File: src/rtl/vga_sync_pkg.sv
// Shared VGA 640x480@60 timing constants and decode helper.
// Used by vga_sync, ModuloVGA and benches so they all agree on one set of numbers.
package vga_sync_pkg;

  localparam int CNT_W = 10;

  localparam int DEF_PIX_DIV   = 4;
  localparam int DEF_H_DISPLAY = 640;
  localparam int DEF_H_FRONT   = 16;
  localparam int DEF_H_SYNC    = 96;
  localparam int DEF_H_BACK    = 48;
  localparam int DEF_V_DISPLAY = 480;
  localparam int DEF_V_FRONT   = 10;
  localparam int DEF_V_SYNC    = 2;
  localparam int DEF_V_BACK    = 33;
  localparam bit DEF_SYNC_POL  = 1'b0;

  localparam int H_TOTAL  = DEF_H_DISPLAY + DEF_H_FRONT + DEF_H_SYNC + DEF_H_BACK;
  localparam int V_TOTAL  = DEF_V_DISPLAY + DEF_V_FRONT + DEF_V_SYNC + DEF_V_BACK;
  localparam int HS_START = DEF_H_DISPLAY + DEF_H_FRONT;
  localparam int HS_END   = HS_START + DEF_H_SYNC - 1;
  localparam int VS_START = DEF_V_DISPLAY + DEF_V_FRONT;
  localparam int VS_END   = VS_START + DEF_V_SYNC - 1;

  typedef struct packed {
    logic hs;
    logic vs;
    logic video_on;
  } sync_t;

  function automatic logic in_window(input logic [CNT_W-1:0] val,
                                     input logic [CNT_W-1:0] lo,
                                     input logic [CNT_W-1:0] hi);
    return (val >= lo) && (val <= hi);
  endfunction

endpackage

File: src/rtl/vga_pix_tick.sv
// Pixel-rate clock enable: one-cycle pulse every PIX_DIV system clocks.
module vga_pix_tick #(
  parameter int PIX_DIV = 4
) (
  input  logic i_clk,
  input  logic i_rst_n,
  output logic o_pix_en
);

  generate
    if (PIX_DIV <= 1) begin : g_every_clk
      logic w_unused_ok;
      assign w_unused_ok = i_clk ^ i_rst_n;
      assign o_pix_en    = 1'b1;
    end else begin : g_div
      localparam int DIV_W = $clog2(PIX_DIV);
      localparam logic [DIV_W-1:0] L_DIV_LAST = DIV_W'(PIX_DIV - 1);

      logic [DIV_W-1:0] r_div;

      always_ff @(posedge i_clk or negedge i_rst_n) begin
        if (!i_rst_n)
          r_div <= '0;
        else if (r_div == L_DIV_LAST)
          r_div <= '0;
        else
          r_div <= r_div + 1'b1;
      end

      assign o_pix_en = (r_div == L_DIV_LAST);
    end
  endgenerate

endmodule

File: src/rtl/vga_sync.sv
// VGA timing generator: pixel/line counters with registered sync and blanking decode.
// Decode is taken from the next counter values so flags and coordinates never skew.
module vga_sync
  import vga_sync_pkg::*;
#(
  parameter int PIX_DIV   = DEF_PIX_DIV,
  parameter int H_DISPLAY = DEF_H_DISPLAY,
  parameter int H_FRONT   = DEF_H_FRONT,
  parameter int H_SYNC    = DEF_H_SYNC,
  parameter int H_BACK    = DEF_H_BACK,
  parameter int V_DISPLAY = DEF_V_DISPLAY,
  parameter int V_FRONT   = DEF_V_FRONT,
  parameter int V_SYNC    = DEF_V_SYNC,
  parameter int V_BACK    = DEF_V_BACK,
  parameter bit SYNC_POL  = DEF_SYNC_POL
) (
  input  logic             CLK,
  input  logic             RST,
  output logic             HS,
  output logic             VS,
  output logic             Video_on,
  output logic [CNT_W-1:0] ADDRH,
  output logic [CNT_W-1:0] ADDRV
);

  localparam logic [CNT_W-1:0] L_H_LAST   = CNT_W'(H_DISPLAY + H_FRONT + H_SYNC + H_BACK - 1);
  localparam logic [CNT_W-1:0] L_V_LAST   = CNT_W'(V_DISPLAY + V_FRONT + V_SYNC + V_BACK - 1);
  localparam logic [CNT_W-1:0] L_H_DISP   = CNT_W'(H_DISPLAY);
  localparam logic [CNT_W-1:0] L_V_DISP   = CNT_W'(V_DISPLAY);
  localparam logic [CNT_W-1:0] L_HS_START = CNT_W'(H_DISPLAY + H_FRONT);
  localparam logic [CNT_W-1:0] L_HS_END   = CNT_W'(H_DISPLAY + H_FRONT + H_SYNC - 1);
  localparam logic [CNT_W-1:0] L_VS_START = CNT_W'(V_DISPLAY + V_FRONT);
  localparam logic [CNT_W-1:0] L_VS_END   = CNT_W'(V_DISPLAY + V_FRONT + V_SYNC - 1);

  logic             w_pix_en;
  logic [CNT_W-1:0] r_addrh;
  logic [CNT_W-1:0] r_addrv;
  logic [CNT_W-1:0] w_addrh_next;
  logic [CNT_W-1:0] w_addrv_next;
  sync_t            r_sync;
  sync_t            w_sync_next;

  vga_pix_tick #(
    .PIX_DIV (PIX_DIV)
  ) u_pix_tick (
    .i_clk    (CLK),
    .i_rst_n  (RST),
    .o_pix_en (w_pix_en)
  );

  always_comb begin
    w_addrh_next = r_addrh;
    w_addrv_next = r_addrv;
    if (w_pix_en) begin
      if (r_addrh == L_H_LAST) begin
        w_addrh_next = '0;
        if (r_addrv == L_V_LAST)
          w_addrv_next = '0;
        else
          w_addrv_next = r_addrv + 1'b1;
      end else begin
        w_addrh_next = r_addrh + 1'b1;
      end
    end
  end

  always_comb begin
    w_sync_next.hs       = in_window(w_addrh_next, L_HS_START, L_HS_END) ? SYNC_POL : ~SYNC_POL;
    w_sync_next.vs       = in_window(w_addrv_next, L_VS_START, L_VS_END) ? SYNC_POL : ~SYNC_POL;
    w_sync_next.video_on = (w_addrh_next < L_H_DISP) && (w_addrv_next < L_V_DISP);
  end

  // Flags load only on ticks so the reset state (0,0) keeps Video_on low until the first tick.
  always_ff @(posedge CLK or negedge RST) begin
    if (!RST) begin
      r_addrh         <= '0;
      r_addrv         <= '0;
      r_sync.hs       <= ~SYNC_POL;
      r_sync.vs       <= ~SYNC_POL;
      r_sync.video_on <= 1'b0;
    end else if (w_pix_en) begin
      r_addrh <= w_addrh_next;
      r_addrv <= w_addrv_next;
      r_sync  <= w_sync_next;
    end
  end

  assign ADDRH    = r_addrh;
  assign ADDRV    = r_addrv;
  assign HS       = r_sync.hs;
  assign VS       = r_sync.vs;
  assign Video_on = r_sync.video_on;

endmodule

File: config.mk
export PLATFORM = asap7
export DESIGN_NAME = vga_sync
export DESIGN_NICKNAME = d
export VERILOG_FILES = /design/src/rtl/vga_sync_pkg.sv /design/src/rtl/vga_pix_tick.sv /design/src/rtl/vga_sync.sv
export SDC_FILE = /design/constraint.sdc
export NUM_CORES = 1
export LEC_CHECK = 0
export BUFFER_PORTS_ARGS = -buffer_cell BUFx3_ASAP7_75t_R
export CORE_ASPECT_RATIO = 1.1
export CORE_UTILIZATION = 57
export CORNER = TC
export CTS_CLUSTER_DIAMETER = 5
export DETAILED_ROUTE_END_ITERATION = 6
export MAX_ROUTING_LAYER = M5
export PLACE_DENSITY = 0.79
export SLEW_MARGIN = 0
export SYNTH_ARGS = -nofsm -noshare
export SYNTH_HDL_FRONTEND = slang
export SYNTH_SLANG_ARGS = --single-unit
File: constraint.sdc
# times in ps, capacitances in fF
create_clock -name CLK -period 350 [get_ports CLK]
set_clock_uncertainty 5 [all_clocks]
set_input_delay 17.5 -clock CLK [delete_from_list [all_inputs] [get_ports CLK]]
set_output_delay 17.5 -clock CLK [all_outputs]
set_load 1 [all_outputs]
== Word-level counts from Yosys, hierarchy flattened ==
Cells that the tools add are included.

* Output and inout port bits: 23
* Latch bits: 0
* RAM bits: 0
* Memories kept: 0
* Logic and storage cells: 29
* Memory bits (read-only): 0
* Register bits after elaboration: 25
* Bits of input ports: 2

* Shift operators: 0
* Add/sub/neg operators: 3
* Bitwise gates (word level): 0
* Div/mod/pow operators: 0
* Multiply operators: 0
* Eq/ne operators: 3
* Order comparisons: 6
* Mux-type cells: 8
* Reductions and logical operators: 3

{| class="wikitable"
|+ Operators by type and width
! cell !! count
|-
| $mux W10 || 5
|-
| $add A10 B1 Y10 const B || 2
|-
| $eq A10 B10 Y1 const B || 2
|-
| $ge A10 B10 Y1 const B || 1
|-
| $ge A10 B9 Y1 const B || 1
|-
| $le A10 B10 Y1 const B || 1
|-
| $le A10 B9 Y1 const B || 1
|-
| $lt A10 B10 Y1 const B || 1
|-
| $lt A10 B9 Y1 const B || 1
|-
| $logic_and A1 B1 Y1 || 3
|-
| $add A2 B1 Y2 const B || 1
|-
| $eq A2 B2 Y1 const B || 1
|-
| $mux W1 || 2
|-
| $mux W2 || 1
|}

== Logic depth before layout (Yosys ltp) ==
Gate-level depths: netlist of run 1.

* Depth in word-level cells: 7
* Mapped depth: 8
* Gate-level depth less buffers: 6

== By module ==
From an unflattened synthesis of run 1, not the netlist that was laid out.

* Cells, all modules: 137
* Area, all modules: 20.150 µm²

{| class="wikitable"
|+ Modules (own cells, without submodules)
! module !! cells each !! area each (µm²) !! times used !! seq. area each (µm²)
|-
| vga_sync || 132 || 19.085 || 1 || 8.719
|-
| vga_pix_tick || 5 || 1.064 || 1 || 0.758
|}

== Least setup slack after synthesis of run 1 ==
Ideal clock, no wire load.

* Path kind: flip-flop to flip-flop
* Start: register r_addrh[9] (netlist: ADDRH[9])
* End: register r_sync, in the netlist Video_on
* Path buffers: 1
* Data required time: 336.3 ps
* Data arrival time: 325.2 ps
* Path slack: 11.1 ps
* Clock period less this slack: 338.9 ps
* Stages on the path, launching flop included: 8
* Setup time: 8.7 ps
* Cell sequence: DFFASRHQNx1 -> OR2x2 -> OR5x1 -> BUFx3 -> OR4x1 -> XNOR2x1 -> OR5x1 -> AO32x1

* Word-level cells in the longest chain between the ends: 5
* Elaborated cells on any way between the ends: 9
* Those cells by class: add/sub: 1; order compare: 2; eq/ne: 1; mux: 4; reduce/logical: 1

{| class="wikitable"
|+ RTL lines
! what !! line !! RTL
|-
| start, declared || vga_sync.sv:36 || <nowiki>logic [CNT_W-1:0] r_addrh;</nowiki>
|-
| start signal, assigned || vga_sync.sv:82 || <nowiki>r_addrh <= w_addrh_next;</nowiki>
|-
| $add A10 B1 Y10 / $eq A10 B10 Y1 (equally long branches) || vga_sync.sv:62, vga_sync.sv:55 ||
|-
| $mux W10 || vga_sync.sv:55 || <nowiki>if (r_addrh == L_H_LAST) begin</nowiki>
|-
| $mux W10 || vga_sync.sv:54 || <nowiki>if (w_pix_en) begin</nowiki>
|-
| $lt A10 B10 Y1 / $lt A10 B9 Y1 (equally long branches) || vga_sync.sv:70 || <nowiki>w_sync_next.video_on = (w_addrh_next < L_H_DISP) && (w_addrv_next < L_V_DISP);</nowiki>
|-
| $logic_and A1 B1 Y1 * || vga_sync.sv:70 ||
|-
| end signal, assigned || vga_sync.sv:84 || <nowiki>r_sync <= w_sync_next;</nowiki>
|-
| end, declared || vga_sync.sv:40 || <nowiki>sync_t r_sync;</nowiki>
|}

Mark *: on every way between the ends. The rest lies on a longest branch, timed or not.
A chain may end at the register's enable or synchronous reset.

== Final worst setup path of run 1 ==
* Start: register r_addrh[1] (netlist: ADDRH[1])
* End: register r_sync, in the netlist Video_on

The elaborated chain is that of the path after synthesis.

==> results.py, run 1 <==
metrics = {
    "power": {
        "p_int_w": 0.0000729,
        "total_power_w": 0.000102,
        "p_sw_frac": 0.285,
        "sequentialPowerShare": 0.505,
        "ir_drop_mv": 2.99,
        "power_frac_comb": 0.041,
        "powerDensity_nw_per_um2": 3860,
        "power_switching_w": 0.0000291,
        "total_leakage_power_nw": 23.8,
        "power_frac_clock": 0.454,
    },
    "route": {
        "initialDrtViolationCount": 59,
        "drc": 0,
        "dr.pass1.iters": 2,
        "ant_nets": 0,
        "wire_per_inst_um": 1.55,
        "wl_um": 385,
        "viasPerCell": 6.20,
        "num_vias": 1545,
    },
    "yosys": {
        "synth.area.top_cells": "DFFASRHQNx1 45%, XNOR2x2 9.2%, INVx1 4.6%, NOR2x1 4.2%, OR3x1 4.2%",
        "ys_seq_elements": 25,
        "synth_cell_types": 29,
        "yosysTopAreaCell": "DFFASRHQNx1",
        "ys_seq_area_frac": 0.452,
        "ys_warn_count": 1,
        "synth_top_area_frac": 0.452,
        "mappedNetlistArea_sq_um": 21.0,
        "syn_area_per_cell_sq_um": 0.145,
        "syn_inst": 144,
    },
    "timing": {
        "rsz0062_at_grt": "false",
        "hold_viol": 2,
        "tightest_slew_ps": 112,
        "fin_setup_tns_ps": 0,
        "fmax_mhz": 3040,
        "slew_violations": 0,
        "fin_crit_sh": 0.939,
        "slew_headroom": 0.649,
        "layout_min_cycle_time_ps": 329,
        "worst_hold_slack_ps": -1.41,
        "setup_violations": 0,
    },
    "setup_path": {
        "path_buf_inv": 0,
        "cpMaxStageDelayCell": "DFFASRHQNx1",
        "path_delay_family": "simple AND/OR/NAND/NOR gates",
        "critical_path_class": "reg2reg",
        "crit_chain": "OR4x1 -> OR2x2 -> OR4x1 -> XNOR2x1 -> OR5x1 -> AO32x1",
        "cp_common_cell": "OR4x1",
        "worstSetupStartpointType": "flip-flop",
        "cp-end-kind": "flip-flop",
        "crit_required_ps": 394,
        "critPathMaxStageDelay_ps": 76,
        "worstPathArrival_ps": 373,
        "worstPathMaxFanout": 6,
    },
    "final_layout": {
        "final_cells": 249,
        "fill_cells": 176,
        "drive_gt1_frac": 0.365,
        "multi_input_area_sq_um": 9.90,
        "synthToLayoutAreaGrowth_pct": 26.2,
        "fin_nets": 206,
        "antenna_cells": 0,
        "stdcell_area_sq_um": 26.4,
        "final-seq-area_sq_um": 9.48,
    },
    "clock_network": {
        "clock_path_buffers": 2,
        "cts_tree": "built",
        "clkSinkCount": 25,
        "clk_pin_slew_ps": 43,
        "holdBufCountCts": 2,
        "clk_latency_ps": 51,
        "post-cts-setup-buffers": 0,
        "cts_resized": 0,
        "cts_made_buffers": 3,
        "cts_htree_levels": 1,
        "cts-root-buf": "BUFx2",
    },
    "global_routing": {
        "grt_pass1_wl_um": 637,
        "grt_pass1_vias": 1414,
        "grt_max_degree": 26,
        "grt_overflow": 0,
        "grt.total_usage": 0.101,
    },
    "floorplan": {
        "core_area_sq_um": 35.5,
        "start_util": 0.589,
        "die_w_um": 7.78,
        "ios": 25,
        "die_h_um": 8.36,
        "die-area_sq_um": 65.0,
        "rows": 23,
    },
    "place": {
        "port-buffer-count": 24,
        "dpl.hpwl_um": 310,
        "placed_cell_area_sq_um": 25.9,
        "place_congestion": 0.568,
        "dpl.cell_count": 243,
    },
    "min_path": {
        "min_path_type": "in2async",
    },
    "run": {
        "maxCapViolations": 0,
    },
    "status": {
        "violations": "hold timing",
        "outcome": "finished with violations",
    },
}
==> logic make-up after synthesis <==
logic type                count (synthesis)  share of synthesized area
AOI/OAI and AO/OA                        21                      0.117
xor gates and xnor gates                 14                      0.108
DFF                                      25                      0.452
other                                     1                    0.00209
and+or+nand+nor                          54                      0.248
buffers and inverters                    29                     0.0731
==> per-stage QoR <==
step	hold WS [ps]	utilization	setup slack (ps)
after CTS	0.782	0.744	22.7
after global placement	23.2	0.728	28.3
after global routing	0.745	0.744	15.6
after detailed placement	22.9	0.728	27.9
after floorplan	-14.2	-	11.1
final	-1.41	0.744	21.4
==> registers in the layout (all words and copies together), names as in the netlist <==
register	flops
ADDRH	10
ADDRV	10
HS	1
VS	1
Video_on	1
u_pix_tick.g_div.r_div	2
==> cell type report <==
type                            count  area share
Tap cell                           46      0.0507
Clock buffer                        4      0.0160
Timing Repair Buffer               36       0.118
Tie cell                           25      0.0414
Sequential cell                    25       0.359
Multi-Input combinational cell     89       0.375
Inverter                           24      0.0408
==> cell usage after synthesis (all sizes together) <==
cell,instances
OA21,5
NAND2,6
AO21,4
OR4,9
AND2,4
OA211,3
XNOR2,13
NAND3,1
NOR2,10
BUF,5
INV,24
OR2,5
DFFASRHQN,25
OA31,1
AND4,1
OAI22,2
AOI22,1
AND5,3
TIEHI,1
AO32,1
OR3,10
OAI21,4
OR5,5
XOR2,1
==> per-layer routing <==
metal	wire length, um	up-vias	track usage	share of wire
M2	134	839	0.172	0.35
M7	0	-	-	0
M1	-	577	-	-
M3	200	108	0.163	0.52
M6	0	0	-	0
M5	16	0	0.0268	0.042
M4	32	21	0.0156	0.083
==> worst min-delay path, delay by kind of cell <==
kind / cells / cell delay (ps)
buffers and inverters: 3 / 79
==> layout by cell type, fill, tap and decap left out <==
cell type / instances
AND2x2: 4
AND4x1: 1
AND5x1: 3
AO21x1: 4
AO32x1: 1
AOI22x1: 1
BUFx10: 1
BUFx2: 5
BUFx3: 34
DFFASRHQNx1: 25
INVx1: 22
INVx2: 2
NAND2x1: 6
NAND3x1: 1
NOR2x1: 10
OA211x2: 3
OA21x2: 5
OA31x2: 1
OAI21x1: 4
OAI22x1: 2
OR2x2: 5
OR3x1: 10
OR4x1: 8
OR4x2: 1
OR5x1: 5
TIEHIx1: 25
XNOR2x1: 1
XNOR2x2: 12
XOR2x2: 1
==> path summary, 6_finish.rpt <==
check / to / from / depth (start not counted) / slack [ps]
max: Video_on / ADDRH[1] / 6 / 21
min: ADDRV[2] / RST / 3 / -1
max reg2reg: Video_on / ADDRH[1] / 6 / 21
min reg2reg: HS / HS / 1 / 50
max in group asynchronous: HS / RST / 3 / 283
min in group CLK: HS / HS / 1 / 50
==> power by group through the flow <==
stage	sequential (W)	combinational, W	clock, W
2_1_floorplan	0.0000536	0.00000185	0
3_3_place_gp	0.0000536	0.00000372	0
3_5_place_dp	0.0000536	0.00000372	0
4_1_cts	0.0000515	0.00000409	0.0000468
5_1_grt	0.0000515	0.00000449	0.0000489
6_report	0.0000515	0.00000416	0.0000463
(Power assumes the default switching activity.)
==> run 2: changes to the inputs <==
==> constraint.sdc (replaced) <==
# times in ps, capacitances in fF
create_clock -name CLK -period 350 [get_ports CLK]
set_clock_uncertainty 5 [all_clocks]
set_input_delay 52.5 -clock CLK [delete_from_list [all_inputs] [get_ports CLK]]
set_output_delay 52.5 -clock CLK [all_outputs]
set_load 1 [all_outputs]
==> run 2 against run 1 <==
  * The run now ends clean
  * Critical endpoint unchanged
  * Core utilization down 0.82 points
  * Non-clock buffer count down 2
  * First-iteration DRC count down 36%
  * Flip-flop and latch count unchanged
  * Clock power down 22%
  * Total power down 10%
==> results.py, run 2 (synthesis results as in run 1) <==
metrics = {
    "timing": {
        "fin_crit_sh": 0.937,
        "slew_violations": 0,
        "layout_min_cycle_time_ps": 328,
        "hold_viol": 0,
        "rsz0062_at_grt": "false",
        "setup_violations": 0,
        "tightest_slew_ps": 77.0,
        "worst_hold_slack_ps": 11.2,
        "slew_headroom": 0.760,
        "fin_setup_tns_ps": 0,
        "fmax_mhz": 3050,
    },
    "route": {
        "ant_nets": 0,
        "wire_per_inst_um": 1.52,
        "viasPerCell": 5.93,
        "wl_um": 376,
        "num_vias": 1465,
        "dr.pass1.iters": 4,
        "initialDrtViolationCount": 38,
        "drc": 0,
    },
    "setup_path": {
        "worstSetupStartpointType": "flip-flop",
        "critical_path_class": "reg2reg",
        "cp-end-kind": "flip-flop",
        "crit_chain": "OR4x1 -> OR2x2 -> OR4x1 -> XNOR2x1 -> OR5x1 -> AO32x1",
        "cpMaxStageDelayCell": "DFFASRHQNx1",
        "worstPathMaxFanout": 6,
        "r2r-start": "ADDRH[1]",
        "path_delay_family": "simple AND/OR/NAND/NOR gates",
        "crit_required_ps": 393,
        "critPathMaxStageDelay_ps": 76,
        "critPathLaunch": "ADDRH[1]",
        "worstPathArrival_ps": 371,
        "cp_common_cell": "OR4x1",
        "path_buf_inv": 0,
    },
    "clock_network": {
        "clk_pin_slew_ps": 41,
        "cts_resized": 0,
        "post-cts-setup-buffers": 0,
        "cts_tree": "built",
        "cts_made_buffers": 3,
        "clkSinkCount": 25,
        "cts-root-buf": "BUFx2",
        "clk_latency_ps": 49,
        "clock_path_buffers": 2,
        "cts_htree_levels": 1,
        "holdBufCountCts": 1,
    },
    "floorplan": {
        "core_area_sq_um": 35.5,
        "die-area_sq_um": 65.0,
        "die_w_um": 7.78,
        "die_h_um": 8.36,
        "ios": 25,
        "start_util": 0.589,
        "rows": 23,
    },
    "place": {
        "place_congestion": 0.589,
        "dpl.cell_count": 242,
        "placed_cell_area_sq_um": 25.8,
        "port-buffer-count": 24,
        "dpl.hpwl_um": 303,
    },
    "global_routing": {
        "grt_max_degree": 26,
        "grt_pass1_wl_um": 622,
        "grt.total_usage": 0.0980,
        "grt_overflow": 0,
        "grt_pass1_vias": 1365,
    },
    "power": {
        "total_power_w": 0.0000915,
        "powerDensity_nw_per_um2": 3500,
        "ir_drop_mv": 3.57,
        "total_leakage_power_nw": 23.3,
    },
    "final_layout": {
        "layout_commonest_cell": "BUFx3",
        "final_cells": 247,
        "final_cell_mix": "33 x BUFx3, 25 x DFFASRHQNx1, 25 x TIEHIx1",
        "fin_nets": 204,
        "stdcell_area_sq_um": 26.1,
        "drive_gt1_frac": 0.358,
        "synthToLayoutAreaGrowth_pct": 24.8,
        "antenna_cells": 0,
    },
    "min_path": {
        "min_path_type": "in2async",
    },
    "run": {
        "maxCapViolations": 0,
    },
    "status": {
        "outcome": "complete, no violations",
    },
}
run 2: power breakdown:
group	internal, W	leakage [nW]	switching (W)
registers	0.0000515	3.93	0
clock network	0.0000117	0.273	0.0000243
logic	0.000000375	19.1	0.00000357
total	0.0000636	23.3	0.0000279
run 2: cell type report:
class	count	area [sq um]
multi-input combinational	89	9.90
sequential	25	9.48
fill	188	9.40
timing repair buffer	34	2.96
tap	46	1.34
tie	25	1.09
inverter	24	1.08
clock buffer	4	0.292
run 2: worst register-to-register path, stage by stage, from the launching register on:
cell and delay, ps:
DFFASRHQNx1 76, OR4x1 50, OR2x2 38, OR4x1 45, XNOR2x1 26, OR5x1 54
AO32x1 33
run 2: through the flow:
step           setup WS, ps   util
2_1_floorplan          11.1      -
3_3_place_gp           29.2  0.725
3_5_place_dp           27.9  0.725
4_1_cts                22.3  0.735
5_1_grt                14.0  0.735
6_report               21.9  0.735
run 2: final timing paths:
kind / to / cells past startpoint / slack, ps
max: Video_on / 6 / 22
min in group CLK: HS / 1 / 50
max in group asynchronous: HS / 2 / 283
max reg2reg: Video_on / 6 / 22
min reg2reg: HS / 1 / 50
min: ADDRV[0] / 2 / 11
run 2: per-layer routing:
metal / routed length, um / track usage / vias up
M1: - / - / 574
M2: 138 / 0.169 / 789
M3: 193 / 0.154 / 84
M4: 27 / 0.0143 / 18
M5: 17 / 0.0295 / 0
M6: 0 / - / 0
M7: 0 / - / -
==> run 3: changes to the inputs <==
Settings changed: CORE_UTILIZATION 57 to 45, PLACE_DENSITY 0.79 to 0.65.
==> run 3 against run 2 <==
  * Total power up 0.75%
  * Core utilization down 15 points
  * Global-route usage down 1.6 points
  * Count of clock-buffer cells in the layout unchanged
  * Final cell count up 2.0%
  * Combinational power up 1%
  * Critical path depth unchanged
  * Non-clock buffer count down 1
  * Largest cell class unchanged
==> results.py, run 3 (synthesis results as in run 1) <==
metrics = {
    "min_path": {
        "min_path_type": "in2async",
    },
    "route": {
        "m2_length_um": 144,
        "wl_um": 381,
        "num_vias": 1495,
        "drc": 0,
        "dr.pass1.iters": 2,
        "wl_m4_um": 28,
        "top_layer": "M5",
        "ant_nets": 0,
        "wl_m3_um": 194,
        "wire_per_inst_um": 1.51,
        "viasPerCell": 5.93,
        "initialDrtViolationCount": 10,
    },
    "global_routing": {
        "grt_pass1_wl_um": 630,
        "grt.total_usage": 0.0819,
        "grt_overflow": 0,
        "grt_pass1_vias": 1448,
        "grt_max_degree": 26,
    },
    "floorplan": {
        "die_w_um": 8.51,
        "rows": 26,
        "die-area_sq_um": 77.9,
        "start_util": 0.464,
        "die_h_um": 9.16,
        "core_area_sq_um": 45.1,
        "ios": 25,
    },
    "timing": {
        "slew_headroom": 0.754,
        "fmax_mhz": 3030,
        "setup_violations": 0,
        "layout_min_cycle_time_ps": 330,
        "worst_hold_slack_ps": 11.3,
        "tightest_slew_ps": 78.6,
        "fin_setup_tns_ps": 0,
        "rsz0062_at_grt": "false",
        "slew_violations": 0,
        "fin_crit_sh": 0.942,
        "hold_viol": 0,
    },
    "final_layout": {
        "stdcell_area_sq_um": 26.2,
        "final_cells": 252,
        "layout_commonest_cell": "BUFx3",
        "final_cell_mix": "32 x BUFx3, 25 x DFFASRHQNx1, 25 x TIEHIx1",
        "fill_cells": 252,
        "fin_nets": 203,
        "antenna_cells": 0,
        "final-seq-area_sq_um": 9.48,
        "multi_input_area_sq_um": 9.90,
        "synthToLayoutAreaGrowth_pct": 25.2,
        "drive_gt1_frac": 0.355,
    },
    "setup_path": {
        "crit_required_ps": 393,
        "worstSetupStartpointType": "flip-flop",
        "cp-end-kind": "flip-flop",
        "worstPathArrival_ps": 373,
        "worstPathMaxFanout": 8,
        "reg2regPathDepth": 6,
        "critical_path_class": "reg2reg",
    },
    "clock_network": {
        "post-cts-setup-buffers": 0,
        "clkSinkCount": 25,
        "clk_pin_slew_ps": 42,
        "cts-root-buf": "BUFx2",
        "clk_latency_ps": 50,
        "clock_path_buffers": 2,
        "cts_made_buffers": 3,
        "cts_htree_levels": 1,
        "cts_tree": "built",
    },
    "power": {
        "sequentialPowerShare": 0.559,
        "power_switching_w": 0.0000286,
        "p_int_w": 0.0000636,
        "power_frac_comb": 0.044,
        "power_frac_clock": 0.398,
        "ir_drop_mv": 0.945,
        "total_leakage_power_nw": 23.1,
        "powerDensity_nw_per_um2": 3520,
        "p_sw_frac": 0.310,
    },
    "place": {
        "port-buffer-count": 24,
        "place_congestion": 0.544,
        "dpl.cell_count": 247,
        "placed_cell_area_sq_um": 25.9,
        "dpl.hpwl_um": 296,
    },
    "status": {
        "outcome": "complete, no violations",
    },
    "run": {
        "maxCapViolations": 0,
    },
}
## run 3: cell types whose count changed in the layout (fill, tap and decap cells not counted), sizes merged
cell  change
BUF       -1
## run 3: layer usage
layer,up-vias,global-route usage
M3,76,0.129
M6,0,-
M7,-,-
M5,0,0.0233
M1,571,-
M2,829,0.139
M4,19,0.0150
## run 3: repair_timing
action	in CTS	in global routing
gates resized for setup	0	0
hold buffers	1	0
hold endpoints to repair	23	0
## run 3: critical path, cell delays in order, from the launching register on
cell and delay, ps:
DFFASRHQNx1 90, AND4x1 38, AND5x1 55, OA211x2 37
OAI22x1 14, OR5x1 55, AO32x1 33
## run 3: worst paths after layout
check                      slack, ps  endpoint  startpoint
max                               20  Video_on    ADDRV[0]
max reg2reg                       20  Video_on    ADDRV[0]
min in group CLK                  51        HS          HS
min reg2reg                       51        HS          HS
max in group asynchronous        283        HS         RST
min                               11  ADDRV[1]         RST
## run 3: metrics by stage
step	utilization	worst slack (ps)	total power (W)
after detailed placement	0.573	28.1	0.0000573
final	0.581	20.3	0.0000922
after global placement	0.573	34.2	0.0000573
after CTS	0.581	23.4	0.0000933
after global routing	0.581	15.7	0.0000953
after floorplan	-	11.1	0.0000554
## run 3: cell type report
class / count / area share
tie cells: 25 / 0.0417
clock buffers: 4 / 0.0111
well taps: 52 / 0.0578
multi-input cells: 89 / 0.377
flip-flops and latches: 25 / 0.361
repair buffers: 33 / 0.110
inverters: 24 / 0.0411
## run 3: power by group through the flow
stage / Sequential (W) / Combinational, W / Clock, W
5_1_grt: 0.0000515 / 0.00000443 / 0.0000394
4_1_cts: 0.0000515 / 0.00000396 / 0.0000379
6_report: 0.0000515 / 0.00000402 / 0.0000367
3_3_place_gp: 0.0000536 / 0.00000372 / 0
3_5_place_dp: 0.0000536 / 0.00000376 / 0
2_1_floorplan: 0.0000536 / 0.00000185 / 0
